## config.mk

```make
export PLATFORM = asap7
export DESIGN_NAME = uart_rx_fifo
export DESIGN_NICKNAME = d
export VERILOG_FILES = /design/src/rtl/uart_rx_fifo.sv
export SDC_FILE = /design/constraint.sdc
export NUM_CORES = 1
export LEC_CHECK = 0
export BUFFER_PORTS_ARGS = -buffer_cell BUFx2_ASAP7_75t_R
export CORE_UTILIZATION = 55
export CORNER = BC
export CTS_CLUSTER_DIAMETER = 5
export CTS_CLUSTER_SIZE = 14
export DETAILED_ROUTE_END_ITERATION = 8
export PLACE_DENSITY = 0.74
export SLEW_MARGIN = 40
export SYNTH_ARGS = -nofsm -noshare
export SYNTH_HDL_FRONTEND = slang
export SYNTH_SLANG_ARGS = --single-unit
export TNS_END_PERCENT = 30
```

## constraint.sdc

```tcl
# times in ps, capacitances in fF
create_clock -name clk -period 300 [get_ports clk]
set_input_delay 60 -clock clk [delete_from_list [all_inputs] [get_ports clk]]
set_output_delay 60 -clock clk [all_outputs]
set_load 2 [all_outputs]
```

## src/rtl/uart_rx_fifo.sv

```systemverilog
// Receive buffer behind the UART receiver: one capture per rising edge of rx_valid,
// stored in a first-word-fall-through FIFO with fill level and sticky overrun reporting.
module uart_rx_fifo #(
  parameter int DATA_BITS  = 8,
  parameter int DEPTH_LOG2 = 4
) (
  input  logic                  clk,
  input  logic                  n_rst,
  input  logic [DATA_BITS-1:0]  rx_data,
  input  logic                  rx_valid,
  output logic [DATA_BITS-1:0]  m_data,
  output logic                  m_valid,
  input  logic                  m_ready,
  output logic [DEPTH_LOG2:0]   count,
  output logic                  full,
  output logic                  empty,
  output logic                  overrun,
  input  logic                  clr_overrun
);

  localparam int DEPTH = 1 << DEPTH_LOG2;
  localparam logic [DEPTH_LOG2:0] DEPTH_CNT = (DEPTH_LOG2 + 1)'(DEPTH);

  logic [DATA_BITS-1:0]  mem [DEPTH];
  logic [DEPTH_LOG2-1:0] wr_ptr;
  logic [DEPTH_LOG2-1:0] rd_ptr;
  logic                  vld_d;
  logic                  push;
  logic                  pop;
  logic                  wr_en;
  logic                  drop;

  // Handshake: the head word transfers on any clock edge where m_valid and m_ready are
  // both high; m_data is held stable while m_valid is high and m_ready is low.
  assign push    = rx_valid & ~vld_d;
  assign pop     = m_valid & m_ready;
  assign wr_en   = push & (~full | pop);
  assign drop    = push & full & ~pop;

  assign full    = (count == DEPTH_CNT);
  assign empty   = (count == '0);
  assign m_valid = ~empty;
  assign m_data  = mem[rd_ptr];

  // Storage carries no reset; stale contents are masked by m_valid.
  always_ff @(posedge clk) begin
    if (wr_en) mem[wr_ptr] <= rx_data;
  end

  // vld_d resets high so a level already present at reset release is not taken as a byte.
  always_ff @(posedge clk) begin
    if (!n_rst) begin
      vld_d   <= 1'b1;
      wr_ptr  <= '0;
      rd_ptr  <= '0;
      count   <= '0;
      overrun <= 1'b0;
    end else begin
      vld_d <= rx_valid;
      if (wr_en) wr_ptr <= wr_ptr + 1'b1;
      if (pop)   rd_ptr <= rd_ptr + 1'b1;
      case ({wr_en, pop})
        2'b10:   count <= count + 1'b1;
        2'b01:   count <= count - 1'b1;
        default: count <= count;
      endcase
      if (drop)             overrun <= 1'b1;
      else if (clr_overrun) overrun <= 1'b0;
    end
  end

endmodule

```

==> flow_metrics.env, run 1 <==
export IMPL_crit_arrival_ps=252
export IMPL_grt_usage=0.0968
export IMPL_leakage_nw=77.6
export IMPL_hold_start="rx_valid"
export IMPL_violations="setup timing"
export IMPL_wl_per_cell_um=2.11
export IMPL_grt_use_m3=0.191
export IMPL_grt_start_max_net_pins=55
export IMPL_synth_adder_area_share=0.00394
export IMPL_regArea_um2=42.9
export IMPL_ir_drop_v=0.00700
export IMPL_io_pins=30
export IMPL_fill_cells=915
export IMPL_m2_usage=0.233
export IMPL_io_buffers=29
export IMPL_postSynthCellCount=813
export IMPL_clockBufferDepth=2
export IMPL_reg2reg_from="count[4]"
export IMPL_vias=6865
export IMPL_critPathLaunchType="flip-flop"
export IMPL_core_area_um2=184
export IMPL_drv_slew=0
export IMPL_synth_xor_area_frac=0.00464
export IMPL_hold_violations=0
export IMPL_cp_end_kind="output pin"
export IMPL_first_pass_iters=4
export IMPL_worst_pin_slew_ps=124
export IMPL_synth_comb_area_leader="simple AND/OR/NAND/NOR gates"
export IMPL_reg2regPathDepth=9
export IMPL_stdcell_area_um2=111
export IMPL_pwr_share_seq=0.345
export IMPL_multi_input_area_um2=50.2
export IMPL_critPathKind="flip-flop to output pin"
export IMPL_final_setup_skew_ps=3.43
export IMPL_viasPerCell=7.38
export IMPL_synth_distinct_cells=32
export IMPL_dieArea_um2=247
export IMPL_grt_pass1_vias=6314
export IMPL_synthSimpleGateAreaFrac=0.244
export IMPL_cp_max_fo=10
export IMPL_fmaxAchievable_mhz=3210
export IMPL_drc=0
export IMPL_yosys_warnings=1
export IMPL_fin_nets=833
export IMPL_final_period_utilization=1.04
export IMPL_combPwrFrac=0.328
export IMPL_clock_power_share=0.327
export IMPL_syn_to_final_growth_pct=7.15
export IMPL_hpwl_um=1230
export IMPL_holdWs_ps=13.2
export IMPL_yosys_register_bits=147
export IMPL_intPower_mw=1.84
export IMPL_detail_route_iter0_violations=186
export IMPL_finalSetupViolations=8
export IMPL_design_power_total_mw=2.57
export IMPL_critPathMaxStageDelay_ps=46
export IMPL_htreeDepth=4
export IMPL_die_w_um=15.7
export IMPL_synthFlopType="DFFHQNx1"
export IMPL_cts_root_buf="BUFx4"
export IMPL_use_m4=0.0251
export IMPL_rsz0062_at_grt="yes"
export IMPL_top_usage_layer="M2"
export IMPL_hold_path_class="input pin to flip-flop"
export IMPL_min_period_ps=312
export IMPL_setup_slack_ps=-11.6
export IMPL_syn_nets=828
export IMPL_reg2reg_to="count[3]"
export IMPL_async_reset_ff_frac=0
export IMPL_numCtsBuffers=17
export IMPL_synth_area_um2=104
export IMPL_postSynthAreaPerCell_um2=0.128
export IMPL_hold_depth=3
export IMPL_final_antenna_net_count=0
export IMPL_fp_dieH_um=15.7
export IMPL_relSlewSlack=0.613
export IMPL_timing_critical_path_mode_cell="AO21x1"
export IMPL_swShare=0.287
export IMPL_drive_above_1_share=0.306
export IMPL_crit_path_top_delay_cell="DFFHQNx2"
export IMPL_routed_wl_um=1960
export IMPL_rrSetupSlack_ps=40
export IMPL_cp_required_ps=240
export IMPL_switching_power_uw=738
export IMPL_worstHoldEndpoint="vld_d"
export IMPL_antennaDiodeCount=0
export IMPL_cap_violations=0
export IMPL_yosysSeqAreaShare=0.413
export IMPL_initial_utilization=0.562
export IMPL_overflow=0
export IMPL_synth_compound_area_frac=0.232
export IMPL_gp_congestion=0.549
export IMPL_cts_tree="done"
export IMPL_cts_hold_buf=0
export IMPL_powerDensity_nw_per_um2=23200
export IMPL_rows=50
export IMPL_clock_sinks=147
export IMPL_worstPathCellList="BUFx6f, BUFx3, INVx4, OA211x2, OA21x2, AO21x1, AO21x1, BUFx2"
export IMPL_clk_pin_slew_ps=12
export IMPL_fin_util=0.603
export IMPL_outcome="finished with violations"
export IMPL_place_area_um2=103
export IMPL_clk_latency_ps=62
export IMPL_dp_slack_ps=24.6
export IMPL_grt_pass1_wl_um=3070
[power by group through the flow]
stage | Sequential [mW] | Combinational (mW) | Clock, mW
2_1_floorplan | 0.901 | 0.640 | 0
3_3_place_gp | 0.912 | 0.734 | 0
3_5_place_dp | 0.913 | 0.740 | 0
4_1_cts | 0.887 | 0.829 | 0.846
5_1_grt | 0.892 | 0.875 | 0.868
6_report | 0.889 | 0.845 | 0.841
[through the flow]
stage	TNS (ps)	instances
2_1_floorplan	0	813
3_3_place_gp	0	887
3_5_place_dp	0	887
4_1_cts	-63.3	925
5_1_grt	-116	930
6_report	-68.4	930
[layout by cell type, fill, tap and decap left out, drive strengths merged]
cell type | synthesis | final
FA | 2 | 2
AND3 | 21 | 21
OA211 | 59 | 59
OR3 | 35 | 35
DFFHQN | 147 | 147
NAND3 | 1 | 1
INV | 77 | 80
AND5 | 1 | 1
AO21 | 81 | 81
OAI22 | 1 | 1
BUF | 67 | 81
OR2 | 10 | 10
OR4 | 3 | 3
NAND2 | 137 | 137
NOR2 | 57 | 57
XOR2 | 1 | 1
XNOR2 | 2 | 2
AND4 | 9 | 9
OAI21 | 12 | 12
OA21 | 81 | 81
AND2 | 7 | 7
AOI21 | 2 | 2
[logic make-up (layout without fill, tap and decap cells)]
kind of cell	count (synthesis)	after routing
buffers and inverters	144	161
XOR/XNOR	3	3
flip-flops	147	147
AND/OR/NAND/NOR	281	281
AO/OA/AOI/OAI	236	236
adder cells (fa/ha/maj)	2	2
[worst max path at each step]
| stage | to | slack, ps | cells past startpoint |
|---|---|---|---|
| final | m_data[0] | -12 | 8 |
| after global placement | count[3] | 29 | 10 |
| after floorplan | count[3] | 48 | 9 |
| after global routing | m_data[3] | -16 | 8 |
| after CTS | m_data[7] | -9 | 8 |
| after detailed placement | count[3] | 25 | 10 |
[per-layer routing]
layer  up-vias  wire length [um]
M1        2691                 -
M3         387               926
M4          31               197
M7           -                 0
M5           0                29
M2        3756               808
M6           0                 0
[Yosys cell counts (3+ instances only)]
cell | instances | area, um2
NAND2x1 | 135 | 11.8
AND3x1 | 20 | 1.75
DFFHQNx1 | 147 | 42.9
AND4x1 | 8 | 0.816
AND2x2 | 6 | 0.525
OAI21x1 | 12 | 1.40
BUFx6f | 24 | 3.50
BUFx3 | 14 | 1.22
OR4x1 | 3 | 0.306
OA211x2 | 59 | 6.88
BUFx2 | 25 | 1.82
OR2x2 | 10 | 0.875
AO21x1 | 81 | 7.09
OR3x1 | 35 | 3.06
OA21x2 | 81 | 8.27
INVx1 | 77 | 3.37
NOR2x1 | 56 | 4.90
[repair_timing]
action | in CTS | in global routing
setup endpoints to repair | 8 | 8
cloned | 4 | 2
resized for setup | 37 | 8
pin swaps | 10 | 4
setup buffers | 3 | 3
[sequential cells by signal, indices dropped and copies added, names as in the netlist, named ones only]
| name | cells |
|---|---|
| vld_d | 1 |
| count | 5 |
| mem | 128 |
| overrun | 1 |
| rd_ptr | 4 |
| wr_ptr | 4 |
[layout make-up]
cell class,count,share of cell area
Clock buffer,28,0.0529
Sequential cell,147,0.386
Tap cell,100,0.0262
Clock inverter,3,0.00197
Timing Repair Buffer,53,0.0502
Inverter,77,0.0311
Multi-Input combinational cell,522,0.452
[critical path, delay by kind of cell (launching register included)]
family,cells,cell delay (ps)
AOI/OAI and AO/OA,4,81
buffers and inverters,4,59
DFF,1,46
Note: power is estimated with default switching activity, not from simulation.
==> inputs of run 2 (changes only) <==
--- a/config.mk
+++ b/config.mk
@@ -5,7 +5,7 @@
 export SDC_FILE = /design/constraint.sdc
 export NUM_CORES = 1
 export LEC_CHECK = 0
-export BUFFER_PORTS_ARGS = -buffer_cell BUFx2_ASAP7_75t_R
+export BUFFER_PORTS_ARGS = -buffer_cell BUFx3_ASAP7_75t_R
 export CORE_UTILIZATION = 55
 export CORNER = BC
 export CTS_CLUSTER_DIAMETER = 5
==> flow_metrics.env, run 2 (same netlist as run 1, synthesis figures left out) <==
export IMPL_drive_above_1_share=0.298
export IMPL_die_w_um=15.7
export IMPL_setup_slack_ps=-8.71
export IMPL_reg_top3="mem (128), count (5)"
export IMPL_first_pass_iters=4
export IMPL_dieArea_um2=247
export IMPL_clk_pin_slew_ps=11
export IMPL_grt_pass1_vias=6237
export IMPL_grt_usage=0.0964
export IMPL_detail_route_iter0_violations=162
export IMPL_powerDensity_nw_per_um2=22600
export IMPL_fmaxAchievable_mhz=3240
export IMPL_cp_required_ps=240
export IMPL_hold_path_class="input pin to flip-flop"
export IMPL_cap_violations=0
export IMPL_rsz0062_at_grt="yes"
export IMPL_switching_power_uw=718
export IMPL_stdcell_area_um2=110
export IMPL_overflow=0
export IMPL_clk_latency_ps=61
export IMPL_hold_violations=0
export IMPL_combPwrFrac=0.332
export IMPL_grt_start_max_net_pins=55
export IMPL_largest_reg_flops=128
export IMPL_critPathLaunchType="flip-flop"
export IMPL_antennaDiodeCount=0
export IMPL_vias=6791
export IMPL_routed_wl_um=1920
export IMPL_gp_congestion=0.549
export IMPL_largest_register="mem"
export IMPL_intPower_mw=1.76
export IMPL_rows=50
export IMPL_fp_dieH_um=15.7
export IMPL_mostFrequentLayoutCell="DFFHQNx1"
export IMPL_htreeDepth=4
export IMPL_clock_sinks=147
export IMPL_clock_power_share=0.309
export IMPL_wl_m2_um=768
export IMPL_outcome="finished with violations"
export IMPL_hold_start="rx_valid"
export IMPL_cp_end_kind="output pin"
export IMPL_pwr_share_seq=0.358
export IMPL_clockBufferDepth=2
export IMPL_io_pins=30
export IMPL_critPathBufInv=3
export IMPL_drv_slew=0
export IMPL_cp_max_fo=23
export IMPL_crit_path_top_delay_cell="DFFHQNx2"
export IMPL_wl_per_cell_um=2.09
export IMPL_wl_m4_um=210
export IMPL_swShare=0.290
export IMPL_min_period_ps=309
export IMPL_worst_pin_slew_ps=125
export IMPL_fin_util=0.594
export IMPL_dp_slack_ps=24.9
export IMPL_fin_nets=823
export IMPL_reg2reg_from="count[4]"
export IMPL_final_period_utilization=1.03
export IMPL_core_area_um2=184
export IMPL_viasPerCell=7.39
export IMPL_leakage_nw=75.8
export IMPL_final_cell_mix="DFFHQNx1 (145), NAND2x1 (134), AO21x1 (81), OA21x2 (81), INVx1 (75)"
export IMPL_critPathMaxStageDelay_ps=54
export IMPL_timing_critical_path_mode_cell="AO21x1"
export IMPL_place_area_um2=103
export IMPL_relSlewSlack=0.610
export IMPL_finalSetupViolations=8
export IMPL_cts_tree="done"
export IMPL_critPathKind="flip-flop to output pin"
export IMPL_crit_arrival_ps=249
export IMPL_final_setup_skew_ps=3.79
export IMPL_design_power_total_mw=2.48
export IMPL_hpwl_um=1220
export IMPL_critical_path_top_delay_family="buffers and inverters"
export IMPL_drc=0
export IMPL_syn_to_final_growth_pct=5.65
export IMPL_io_buffers=29
export IMPL_wl_m3_um=908
export IMPL_final_antenna_net_count=0
export IMPL_cts_root_buf="BUFx4"
export IMPL_initial_utilization=0.562
export IMPL_worstPathCellList="INVx3, BUFx3, OAI21x1, AO21x1, AO21x1, AO21x1, BUFx3"
export IMPL_numCtsBuffers=17
export IMPL_ir_drop_v=0.00760
export IMPL_grt_pass1_wl_um=3070
export IMPL_violations="setup timing"
==> run 2: cell types whose count changed in the layout (fill, tap and decap cells not counted), sizes merged <==
cell / delta
BUF: -8
INV: -3
==> run 2: worst min-delay path, cell delays in order <==
cell     delay [ps]
BUFx3            11
INVx1             6
NAND2x1           6
==> run 2: path summary, 6_finish.rpt <==
kind                     to  slack, ps  cells past startpoint
setup / recovery  m_data[4]         -9                      7
hold / removal        vld_d         12                      3
setup reg to reg   count[3]         40                      9
hold reg to reg   flip-flop         45                      2
==> run 2: per-layer routing <==
metal | vias up | share of wire | GRT usage
M7 | - | 0 | 0
M6 | 0 | 0 | 0
M5 | 0 | 0.016 | 0.0247
M4 | 28 | 0.11 | 0.0252
M3 | 429 | 0.47 | 0.189
M2 | 3664 | 0.40 | 0.231
M1 | 2670 | - | -
==> run 2: power by group through the flow <==
| stage | clock network [mW] | logic [mW] | registers [mW] |
|---|---|---|---|
| 3_3_place_gp | 0 | 0.761 | 0.913 |
| 2_1_floorplan | 0 | 0.640 | 0.901 |
| 6_report | 0.767 | 0.823 | 0.888 |
| 3_5_place_dp | 0 | 0.765 | 0.913 |
| 4_1_cts | 0.767 | 0.804 | 0.886 |
| 5_1_grt | 0.792 | 0.856 | 0.891 |
==> run 2: repair_timing <==
action	4_1_cts	5_1_grt
pin swaps	0	1
resized for setup	13	12
setup buffers	2	0
endpoints found under the setup margin	8	8
hold buffers	0	0
cloned	2	2
==> run 2: area by class of cell <==
cell class / count / area [um2]
fillers: 919 / 74.9
flip-flops and latches: 147 / 42.9
repair buffers: 43 / 4.67
well taps: 100 / 2.92
clock buffers: 30 / 5.42
inverters: 77 / 3.43
multi-input cells: 522 / 50.3
==> run 2: metrics by stage <==
stage | instances | hold WS [ps] | setup TNS, ps
after floorplan | 813 | 43.8 | 0
after global placement | 883 | 44.9 | 0
after detailed placement | 883 | 44.8 | 0
after CTS | 917 | 9.67 | -64.3
after global routing | 919 | 9.36 | -120
final | 919 | 11.7 | -59.0
